==> config.mk <==
export PLATFORM = asap7
export DESIGN_NAME = alu_arbiter_ctrl
export DESIGN_NICKNAME = d
export VERILOG_FILES = /design/src/rtl/alu_arbiter_ctrl.sv
export SDC_FILE = /design/constraint.sdc
export NUM_CORES = 1
export LEC_CHECK = 0
export BUFFER_PORTS_ARGS = -buffer_cell BUFx4_ASAP7_75t_R
export CAP_MARGIN = 20
export CORE_MARGIN = 1
export CORE_UTILIZATION = 52
export CORNER = BC
export CTS_BUF_LIST = BUFx8_ASAP7_75t_R
export CTS_CLUSTER_DIAMETER = 40
export DETAILED_ROUTE_END_ITERATION = 16
export GPL_ROUTABILITY_DRIVEN = 1
export PLACE_DENSITY = 0.81
export REMOVE_ABC_BUFFERS = 1
export SLEW_MARGIN = 30
export SYNTH_ARGS = -nofsm -noshare
export SYNTH_HDL_FRONTEND = slang
export SYNTH_SLANG_ARGS = --single-unit
==> constraint.sdc <==
# times in ps, capacitances in fF
create_clock -name clk -period 210 [get_ports clk]
set_input_delay 10.5 -clock clk [delete_from_list [all_inputs] [get_ports clk]]
set_output_delay 10.5 -clock clk [all_outputs]
set_load 3 [all_outputs]
==> src/rtl/alu_arbiter_ctrl.sv <==
// Round-robin front-end that shares one combinational ALU between requesters A and B.
// Illegal ops (mode>9, div/mod by zero) complete with err and never reach the ALU.
module alu_arbiter_ctrl #(
  parameter int N      = 4,
  parameter int SETTLE = 1
) (
  input  logic         clk,
  input  logic         rst,
  input  logic [1:0]   req,
  input  logic [N-1:0] a_in1,
  input  logic [N-1:0] a_in2,
  input  logic [3:0]   a_mode,
  input  logic [N-1:0] b_in1,
  input  logic [N-1:0] b_in2,
  input  logic [3:0]   b_mode,
  output logic [1:0]   gnt,
  output logic [1:0]   done,
  output logic [7:0]   res,
  output logic         res_neg,
  output logic         res_cero,
  output logic         res_carry,
  output logic         err,
  output logic         busy,
  output logic [N-1:0] alu_in1,
  output logic [N-1:0] alu_in2,
  output logic [3:0]   alu_mode,
  input  logic [7:0]   alu_num,
  input  logic         alu_neg,
  input  logic         alu_cero,
  input  logic         alu_carry
);

  typedef enum logic [1:0] {IDLE, RUN, DONE} state_t;

  localparam int CW = (SETTLE > 1) ? $clog2(SETTLE) : 1;

  state_t         state, state_n;
  logic [CW-1:0]  cnt;
  logic           last_b;
  logic           owner;
  logic           win_b;
  logic           illegal;
  logic           start;
  logic           reject;
  logic           capture;
  logic [N-1:0]   sel_in1, sel_in2;
  logic [3:0]     sel_mode;

  always_ff @(posedge clk) begin
    if (rst) state <= IDLE;
    else     state <= state_n;
  end

  // On a tie the requester that was not served last wins; last_b=1 means B was last.
  always_comb begin
    state_n  = state;
    start    = 1'b0;
    reject   = 1'b0;
    capture  = 1'b0;
    win_b    = (req == 2'b11) ? ~last_b : req[1];
    sel_in1  = win_b ? b_in1  : a_in1;
    sel_in2  = win_b ? b_in2  : a_in2;
    sel_mode = win_b ? b_mode : a_mode;
    illegal  = (sel_mode > 4'd9) ||
               (((sel_mode == 4'd8) || (sel_mode == 4'd9)) && (sel_in2 == '0));
    case (state)
      IDLE: begin
        if (req != 2'b00) begin
          if (illegal) begin
            reject  = 1'b1;
            state_n = DONE;
          end else begin
            start   = 1'b1;
            state_n = RUN;
          end
        end
      end
      RUN: begin
        if (cnt == CW'(SETTLE - 1)) begin
          capture = 1'b1;
          state_n = DONE;
        end
      end
      DONE:    state_n = IDLE;
      default: state_n = IDLE;
    endcase
  end

  always_ff @(posedge clk) begin
    if (rst) begin
      cnt       <= '0;
      last_b    <= 1'b1;
      owner     <= 1'b0;
      gnt       <= 2'b00;
      done      <= 2'b00;
      res       <= '0;
      res_neg   <= 1'b0;
      res_cero  <= 1'b0;
      res_carry <= 1'b0;
      err       <= 1'b0;
      alu_in1   <= '0;
      alu_in2   <= '0;
      alu_mode  <= '0;
    end else begin
      gnt  <= 2'b00;
      done <= 2'b00;
      if (state == RUN) cnt <= cnt + 1'b1;
      if (start) begin
        alu_in1  <= sel_in1;
        alu_in2  <= sel_in2;
        alu_mode <= sel_mode;
        owner    <= win_b;
        cnt      <= '0;
        gnt      <= win_b ? 2'b10 : 2'b01;
      end
      // Rejected ops leave alu_* untouched so the ALU never sees them.
      if (reject) begin
        owner     <= win_b;
        err       <= 1'b1;
        res       <= '0;
        res_neg   <= 1'b0;
        res_cero  <= 1'b0;
        res_carry <= 1'b0;
        done      <= win_b ? 2'b10 : 2'b01;
      end
      if (capture) begin
        res       <= alu_num;
        res_neg   <= alu_neg;
        res_cero  <= alu_cero;
        res_carry <= alu_carry;
        err       <= 1'b0;
        done      <= owner ? 2'b10 : 2'b01;
      end
      if (state == DONE) last_b <= owner;
    end
  end

  assign busy = (state != IDLE);

endmodule

After elaboration in Yosys (flattened, before gate mapping)
Index checks and enable logic that the tools add are counted.
{"block": "totals", "out_inout_bits": 29, "regBits": 33}
{"block": "classes", "magnitude_cmp": 1, "n_reduce_logical": 13, "add_sub_neg": 1, "eq_ne": 7, "bitwise_logic": 2, "muxes": 28}
{"operator": "$mux W8", "count": 2}
{"operator": "$mux W1", "count": 15}
{"operator": "$mux W2", "count": 7}
{"operator": "$mux W4", "count": 3}
{"operator": "$eq A4 B4 Y1 const B", "count": 2}
{"operator": "$reduce_bool A2 Y1", "count": 4}
{"operator": "$reduce_or A2 Y1", "count": 3}
{"operator": "$eq A2 B2 Y1 const B", "count": 2}
{"operator": "$gt A4 B4 Y1 const B", "count": 1}
{"operator": "$logic_not A4 Y1", "count": 1}
{"operator": "$ne A2 B2 Y1 const B", "count": 2}
{"operator": "$pmux W2 S2", "count": 1}
{"operator": "$eq A2 B1 Y1 const B", "count": 1}
{"operator": "$logic_not A2 Y1", "count": 1}
{"operator": "$logic_or A1 B1 Y1", "count": 2}
{"operator": "$not A1 Y1", "count": 2}
{"operator": "$reduce_and A2 Y1", "count": 1}
{"operator": "$add A1 B1 Y1 const B", "count": 1}
{"operator": "$logic_and A1 B1 Y1", "count": 1}

Depth between registers and ports, before layout
Gate-level depths: netlist of the first run.
{"block": "depth", "ltp_word": 12, "depth_mapped": 7}

Least setup slack after synthesis of the first run
OpenSTA, ideal clock, no wires.
{"block": "synth_timing", "kind": "reg-to-reg", "start": "register last_b", "end": "register res[0]", "n_path_buf": 2, "path_slack_ps": 27.6, "period_less_slack_ps": 182.4, "required_ps": 194.7, "stages_incl_launch_ff": 8, "setup_ps": 15.3, "t_arrival_ps": 167.1, "path_cell_list": "DFFHQNx1 -> INVx2 -> AO21x2 -> BUFx6f -> AOI21x1 -> AO211x2 -> BUFx6f -> AO32x2"}
{"block": "synth_between", "elab_chain_cells": 11}
{"item": "start: declaration", "line_no": "39", "source": "logic last_b;"}
{"item": "start signal: assignment", "line_no": "134", "source": "if (state == DONE) last_b <= owner;"}
{"item": "$not A1 Y1 *", "line_no": "60", "source": "win_b = (req == 2'b11) ? ~last_b : req[1];"}
{"item": "$mux W1 *", "line_no": "60"}
{"item": "branches (longest 4 deep; another with $gt A4 B4 Y1)"}
{"item": "$logic_or A1 B1 Y1 *", "line_no": "64", "source": "illegal = (sel_mode > 4'd9) ||"}
{"item": "$mux W1 *", "line_no": "69", "source": "if (illegal) begin"}
{"item": "$mux W1 *", "line_no": "68", "source": "if (req != 2'b00) begin"}
{"item": "$mux W1 *", "line_no": "66", "source": "case (state)"}
{"item": "$reduce_bool A2 Y1 (no line) *"}
{"item": "end signal: assignment", "line_no": "127", "source": "res <= alu_num;"}
{"item": "end: declaration", "line_no": "18", "source": "output logic [7:0] res,"}
Every way passes the cells marked *.
A chain may end at the register's enable or synchronous reset.

Final worst setup path of the first run
{"block": "layout_timing", "start": "register last_b", "end": "register res[3]"}
Same word-level chain as after synthesis.

==> flow_summary.yaml, run 1 <==
critical_path:
  arrival_ps: 217
  start_kind: "flip-flop"
  r2r_end: "res[3]"
  rr_worst_depth: 5
  slowest_stage: "DFFHQNx1"
  critPathMaxFanout: 15
  slowest_delay_ps: 46
  end_kind: "flip-flop"
  rrSetupSlack_ps: 21
  path_cells: "INVx2 > AO21x2 > AOI21x1 > AO211x2 > AO32x2"
  critical_path_class: "flip-flop to flip-flop"
  required_ps: 238
  rr_startpoint: "last_b"
synthesis:
  synth_cell_types: 28
  yosysTopAreaCellShare: 0.408
  ys.flop_type: "DFFHQNx1"
  synth_seq_cells: 33
  netlist_instances: 187
  yosysTopAreaCell: "DFFHQNx1"
  netlist_area_um2: 23.6
  synth-warning-count: 1
  synth_area_per_cell_um2: 0.126
  synth.area.top_cells: "DFFHQNx1, INVx1, AO22x1"
  async_reset_ff_frac: 0
  ys_seq_area_frac: 0.408
sta:
  setup_viol: 0
  fmax_mhz: 5290
  fin_crit_sh: 0.901
  skew_ps: 1.75
  maxSlewViolCount: 0
  tightest_slew_ps: 47.0
  slew_headroom: 0.853
  layout_min_cycle_time_ps: 189
  rsz0062_at_grt: "false"
  tns_ps: 0
  hold_viol: 0
job:
  max_cap_viol_count: 0
global_route:
  use_m3: 0.148
  grt_use_m4: 0.0370
  gr-usage-m2: 0.168
  grt_pass1_vias: 1822
  grt_busiest_layer: "M2"
  grt_overflow: 0
  grt_usage: 0.0817
  grt_max_degree: 18
  grt_pass1_wl_um: 795
layout:
  layoutNonFillerInstCount: 313
  areaGrowthSynthToFinish_pct: 39.8
  utilization: 0.760
  final_layout_size_suffix_gt1_frac: 0.475
  nNetsFinal: 304
  antenna_cells: 0
cts:
  clock_latency_ps: 35
  root_buffer: "BUFx8"
  post_cts_resized: 0
  clock_path_buffers: 2
  numCtsBuffers: 5
  clock-sinks: 33
  clkTransAtPathRegs_ps: 11
  htree_levels: 2
  tritoncts: "built"
routing:
  drt_pass1_iterations: 2
  num_vias: 1874
  routedWlPerCell_um: 1.54
  drtAntennaViolNets: 0
  initialDrtViolationCount: 11
  drc: 0
  viasPerCell: 5.99
  routed_wl_um: 481
worst_hold_path:
  hold_path_depth: 3
  whs_endpoint: "res_cero"
  hp-start: "alu_cero"
  hold_class: "primary input to flip-flop"
placed_design:
  gp_congestion: 0.504
  dp_cells: 294
  dp_hpwl_um: 381
  io_buffers: 67
die:
  rows: 24
  io_pins: 68
  core_um2: 43.4
  die_area_um2: 76.3
  start_util: 0.543
  die_y_um: 8.73
  die_w_um: 8.73
pwr:
  power.density_nw_per_um2: 21500
  irDropWorstVdd_mv: 5.41
  p_leak_nw: 19.9
run_status:
  status: "finished, final reports clean"
-- per-layer routing --
layer	vias up	wire length (um)	share of wire
M7	-	0	0
M6	0	0	0
M5	0	51	0.11
M4	55	41	0.085
M3	116	217	0.45
M2	921	171	0.36
M1	782	-	-
-- registers in the layout, summed over array words and instances, names as in the netlist --
signal     cells
alu_mode       4
res_carry      1
res_neg        1
res_cero       1
owner          1
last_b         1
res            8
err            1
state          2
alu_in2        4
cnt            1
done           2
gnt            2
alu_in1        4
-- placed cells by master (no fill, tap or decap), drive strengths merged, types with 2 or more instances in the layout --
| cell type | count |
|---|---|
| NOR2 | 14 |
| DFFHQN | 33 |
| AOI21 | 5 |
| INV | 42 |
| OA21 | 2 |
| AOI211 | 3 |
| OR4 | 3 |
| NAND2 | 3 |
| AND2 | 17 |
| OR2 | 2 |
| AO31 | 2 |
| AO21 | 17 |
| AO32 | 11 |
| OA211 | 4 |
| AO22 | 12 |
| OR3 | 3 |
| BUF | 86 |
-- cell type report --
type                       instances  area (um^2)
fill                             237         10.4
inverter                          40         1.78
sequential                        33         9.62
multi-input combinational        104         11.3
tap                               48         1.40
clock inverter                     2        0.131
clock buffer                       5        0.875
timing repair buffer              81         7.89
-- report_power, final --
group / total, W / internal [W] / leakage [nW] / switching, W
logic: 0.000215 / 0.000114 / 13.7 / 0.000101
clock network: 0.000194 / 0.000112 / 0.843 / 0.0000821
registers: 0.000299 / 0.000283 / 5.35 / 0.0000159
total: 0.000708 / 0.000508 / 19.9 / 0.000200
-- what timing repair did --
action / 4_1_cts / 5_1_grt
hold buffers: 12 / 0
setup buffers: 0 / 0
hold endpoints to repair: 14 / 0
-- logic make-up after synthesis --
kind of cell	after synthesis	share of synthesized area
AOI/OAI and AO/OA	59	0.306
buffers and inverters	50	0.114
DFF	33	0.408
and+or+nand+nor	45	0.173
-- synthesized netlist by cell type, types with 3 or more instances --
| library cell | n |
|---|---|
| INVx1 | 38 |
| AO32x2 | 7 |
| BUFx2 | 6 |
| AOI211x1 | 3 |
| OR4x1 | 3 |
| AND2x2 | 17 |
| NOR2x1 | 14 |
| AO22x1 | 12 |
| AOI21x1 | 5 |
| NAND2x1 | 3 |
| AO21x1 | 16 |
| DFFHQNx1 | 33 |
| OR3x1 | 3 |
| AO32x1 | 4 |
| OA211x2 | 4 |
-- worst max-delay path, delay by kind of cell, from the launching register on --
| family | cells | cell delay (ps) |
|---|---|---|
| buf+inv | 1 | 10 |
| compound gates | 4 | 122 |
| flops | 1 | 46 |
-- worst max-delay path by stage --
stage / from / end / slack [ps] / depth (start not counted)
global route: last_b / res[2] / 16 / 5
detailed placement: last_b / res[1] / 20 / 5
finish: last_b / res[3] / 21 / 5
floorplan: last_b / res[0] / 25 / 5
global placement: last_b / res[5] / 23 / 5
CTS: last_b / res[1] / 24 / 5
-- metrics by stage --
stage / instance area, um^2 / total power (W) / setup slack [ps] / hold slack, ps
finish: 33.0 / 0.000708 / 20.9 / 5.06
global route: 33.0 / 0.000727 / 16.4 / 4.83
detailed placement: 31.1 / 0.000516 / 20.4 / 30.9
CTS: 33.0 / 0.000710 / 24.5 / 4.92
global placement: 31.1 / 0.000515 / 22.8 / 30.6
floorplan: 22.7 / 0.000429 / 25.3 / 5.23
(Power assumes the default switching activity.)
==> inputs of run 2 (changes only) <==
- CORE_UTILIZATION: 52 -> 35
- PLACE_DENSITY: 0.81 -> 0.59
==> run 2 against run 1 <==
  * Power rose by 6.0%
  * Core utilization fell by 25 points
  * Worst setup slack improved by 3.1 ps
  * Sequential power barely moved
  * Count of clock-buffer cells in the layout rose by 2
  * Die area rose by 37%
  * Clock power rose by 22%
  * Clock skew fell by 0.056 ps
  * Critical endpoint is now res[2]
==> flow_summary.yaml, run 2 (synthesis results as in run 1) <==
cts:
  cts_hold_buf: 12
  tritoncts: "built"
  root_buffer: "BUFx8"
  htree_levels: 2
  postCtsSetupBuffers: 0
  numCtsBuffers: 5
  clock_latency_ps: 35
  post_cts_resized: 0
  clock_path_buffers: 2
  clkTransAtPathRegs_ps: 11
  clock-sinks: 33
worst_hold_path:
  hold_class: "primary input to flip-flop"
  hp-start: "alu_cero"
  whs_endpoint: "res_cero"
  hold_path_depth: 3
sta:
  skew_ps: 1.70
  timing.hold.ws_ps: 4.57
  maxSlewViolCount: 0
  slew_headroom: 0.862
  tns_ps: 0
  layout_min_cycle_time_ps: 186
  rsz0062_at_grt: "false"
  fin_crit_sh: 0.886
  tightest_slew_ps: 44.1
  setup_viol: 0
  hold_viol: 0
  fmax_mhz: 5370
routing:
  wl_m3_um: 223
  dr_wl_m4_um: 43
  initialDrtViolationCount: 18
  routed_wl_um: 501
  routedWlPerCell_um: 1.54
  drtAntennaViolNets: 0
  drc: 0
  wl_m2_um: 180
  num_vias: 1871
  viasPerCell: 5.74
  drt_pass1_iterations: 2
critical_path:
  end_kind: "flip-flop"
  critical_path_class: "flip-flop to flip-flop"
  critPathMaxFanout: 14
  cp_num_buf_inv: 1
  required_ps: 243
  arrival_ps: 219
  cp_top_family: "compound AO/OA/AOI/OAI gates"
  r2r_end: "res[2]"
  path_cells: "INVx2 > AO21x2 > AO21x1 > AO211x2 > AO32x2"
  slowest_delay_ps: 45
  rr_startpoint: "last_b"
  start_kind: "flip-flop"
  rr_worst_depth: 5
  slowest_stage: "DFFHQNx1"
  rrSetupSlack_ps: 24
layout:
  layout_commonest_cell: "BUFx4"
  regArea_um2: 9.62
  nNetsFinal: 304
  largest_reg_flops: 8
  n_fill_cell: 375
  areaGrowthSynthToFinish_pct: 42.5
  max_flop_register: "res"
  final_layout_size_suffix_gt1_frac: 0.477
  final_cell_mix: "BUFx4, INVx1, DFFHQNx1"
  multi_input_area_um2: 11.3
  antenna_cells: 0
global_route:
  grt_usage: 0.0621
  grt_overflow: 0
  grt_max_degree: 18
  grt_pass1_vias: 1908
  grt_pass1_wl_um: 809
die:
  core_um2: 66.0
  start_util: 0.357
  rows: 30
  die_area_um2: 104
  die_y_um: 10.2
  io_pins: 68
  die_w_um: 10.2
pwr:
  power.density_nw_per_um2: 22300
  total_power_w: 0.000750
  irDropWorstVdd_mv: 5.21
  p_leak_nw: 20.1
placed_design:
  gp_congestion: 0.492
  dp_hpwl_um: 383
  io_buffers: 67
run_status:
  status: "finished, final reports clean"
job:
  max_cap_viol_count: 0
-- run 2: changes by cell type in the layout (fill, tap and decap cells not counted) --
cell	before	now
INVx3	1	0
BUFx8	5	7
-- run 2: layer usage --
layer | global-route usage | up-vias | share of wire
M1 | - | 783 | -
M2 | 0.127 | 939 | 0.36
M3 | 0.114 | 93 | 0.45
M4 | 0.0272 | 56 | 0.086
M5 | 0.0384 | 0 | 0.11
M6 | 0 | 0 | 0
M7 | 0 | - | 0
-- run 2: how the worst max path moves through the flow --
stage                       from      to  slack (ps)  cells past startpoint
after floorplan           last_b  res[0]          25                      5
after global placement    last_b  res[0]          24                      5
after detailed placement  last_b  res[0]          21                      5
after CTS                 last_b  res[1]          25                      5
after global routing      last_b  res[2]          19                      5
final                     last_b  res[2]          24                      5
-- run 2: tightest hold or removal path, stage by stage --
cell and delay, ps:
BUFx2 11, BUFx4 17, AO32x1 14
-- run 2: final cells by class --
type	instances	area share
Multi-Input combinational cell	104	0.336
Inverter	40	0.0530
Clock inverter	1	0.00174
Clock buffer	7	0.0365
Tap cell	60	0.0521
Sequential cell	33	0.286
Timing Repair Buffer	81	0.235
-- run 2: power breakdown --
| part | total (W) | internal, W | switching [W] |
|---|---|---|---|
| combinational | 0.000215 | 0.000114 | 0.000101 |
| clock | 0.000237 | 0.000152 | 0.0000851 |
| sequential | 0.000298 | 0.000283 | 0.0000156 |
| total | 0.000750 | 0.000548 | 0.000202 |
-- run 2: per-stage QoR --
step	cells	cell area, um^2	util	setup slack, ps
finish	326	33.6	0.509	23.9
global route	326	33.6	0.509	19.0
CTS	326	33.6	0.509	25.0
detailed placement	306	31.4	0.476	20.9
global placement	306	31.4	0.476	23.7
floorplan	177	22.7	-	25.3
==> inputs of run 3 (changes only) <==
- CAP_MARGIN: 20 -> default
- PLACE_DENSITY: 0.59 -> default
- PLACE_DENSITY_LB_ADDON: default -> 0.2
==> run 3 against run 2 <==
  * Flip-flop and latch count unchanged
  * Non-clock buffer count unchanged
  * Design area down 0.52%
  * Sequential share of layout area up 0.15 points
  * Die area unchanged
  * Core utilization down 0.26 points
  * Fmax up 1.3%
  * Power down 3.6%
  * First-iteration DRC count rose to 3.2 times the previous value
  * Clock skew down 0.17 ps
  * Worst setup slack better by 2.5 ps
  * Critical path type unchanged
==> flow_summary.yaml, run 3 (synthesis results as in run 1) <==
pwr:
  switching_share: 0.272
  irDropWorstVdd_mv: 4.25
  p_leak_nw: 20.0
  power_frac_comb: 0.295
  power.density_nw_per_um2: 21600
  total_power_w: 0.000723
  clock_power_share: 0.290
  p_int_w: 0.000526
  p_sw_w: 0.000197
  pwr-share-seq: 0.415
layout:
  areaGrowthSynthToFinish_pct: 41.7
  layout_commonest_cell: "BUFx4"
  regArea_um2: 9.62
  layoutNonFillerInstCount: 325
  finish.instance_area_um2: 33.4
  final_layout_size_suffix_gt1_frac: 0.472
  largest_reg_flops: 8
  nNetsFinal: 304
  max_flop_register: "res"
  multi_input_area_um2: 11.3
  antenna_cells: 0
  n_fill_cell: 368
  final_cell_mix: "BUFx4, INVx1, DFFHQNx1"
sta:
  setup_viol: 0
  slew_headroom: 0.854
  fin_crit_sh: 0.874
  rsz0062_at_grt: "false"
  skew_ps: 1.53
  tightest_slew_ps: 46.7
  layout_min_cycle_time_ps: 184
  tns_ps: 0
  maxSlewViolCount: 0
  fmax_mhz: 5450
  hold_viol: 0
run_status:
  status: "finished, final reports clean"
cts:
  clock_path_buffers: 2
  root_buffer: "BUFx8"
  numCtsBuffers: 5
  htree_levels: 2
  clock-sinks: 33
  clkTransAtPathRegs_ps: 11
  tritoncts: "built"
  post_cts_resized: 0
  cts_hold_buf: 11
  postCtsSetupBuffers: 0
  clock_latency_ps: 35
critical_path:
  required_ps: 242
  path_cells: "INVx2 > AO21x2 > AO21x1 > AO211x2 > AO32x2"
  slowest_delay_ps: 45
  start_kind: "flip-flop"
  slowest_stage: "DFFHQNx1"
  critical_path_class: "flip-flop to flip-flop"
  rr_worst_depth: 5
  critPathMaxFanout: 14
  arrival_ps: 216
  rrSetupSlack_ps: 26
  rr_startpoint: "last_b"
  r2r_end: "res[0]"
  end_kind: "flip-flop"
die:
  io_pins: 68
  die_w_um: 10.2
  core_um2: 66.0
  die_area_um2: 104
  rows: 30
  start_util: 0.357
  die_y_um: 10.2
routing:
  routed_wl_um: 499
  drt_pass1_iterations: 3
  viasPerCell: 5.81
  num_vias: 1888
  drtAntennaViolNets: 0
  initialDrtViolationCount: 57
  routedWlPerCell_um: 1.54
  drc: 0
global_route:
  grt_overflow: 0
  grt_max_degree: 17
  grt_usage: 0.0639
  grt_pass1_vias: 1935
  grt_pass1_wl_um: 837
placed_design:
  gp_congestion: 0.512
  placed_cell_area_um2: 31.5
  dp_hpwl_um: 393
  dp_cells: 307
  io_buffers: 67
worst_hold_path:
  hp-start: "alu_carry"
  hold_path_depth: 3
  whs_endpoint: "res_carry"
  hold_class: "primary input to flip-flop"
job:
  max_cap_viol_count: 0
## run 3: cell type report
type,instances,share of cell area
timing repair buffer,81,0.236
tap,60,0.0524
inverter,40,0.0532
multi-input combinational,104,0.337
clock buffer,6,0.0314
sequential,33,0.288
clock inverter,1,0.00131
## run 3: worst max path at each step
stage	endpoint	startpoint	depth (start not counted)	slack, ps
detailed placement	res[1]	last_b	5	24
global placement	res[1]	last_b	5	26
floorplan	res[0]	last_b	5	25
finish	res[0]	last_b	5	26
CTS	res[1]	last_b	5	28
global route	res[6]	last_b	5	20
## run 3: power groups by stage
| stage | Sequential [W] | Combinational, W | Clock [W] |
|---|---|---|---|
| after floorplan | 0.000305 | 0.000124 | 0 |
| after global placement | 0.000307 | 0.000210 | 0 |
| after detailed placement | 0.000307 | 0.000210 | 0 |
| after CTS | 0.000300 | 0.000215 | 0.000213 |
| after global routing | 0.000302 | 0.000224 | 0.000219 |
| final | 0.000300 | 0.000213 | 0.000210 |
## run 3: through the flow
| step | hold slack, ps | worst slack (ps) | util |
|---|---|---|---|
| floorplan | 5.23 | 25.3 | - |
| global placement | 30.7 | 26.0 | 0.477 |
| detailed placement | 30.8 | 23.7 | 0.477 |
| CTS | 4.68 | 28.3 | 0.506 |
| global route | 4.12 | 20.5 | 0.506 |
| finish | 4.91 | 26.4 | 0.506 |
## run 3: worst max-delay path: cells and delay by family (launching register included)
family | cells | cell delay, ps
AOI/OAI and AO/OA | 4 | 121
DFF | 1 | 45
buffers and inverters | 1 | 10
## run 3: routing by layer
metal,track usage,wire [um],up-vias
M3,0.121,228,89
M7,0,0,-
M4,0.0268,36,58
M5,0.0296,39,0
M1,-,-,782
M6,0,0,0
M2,0.136,194,959
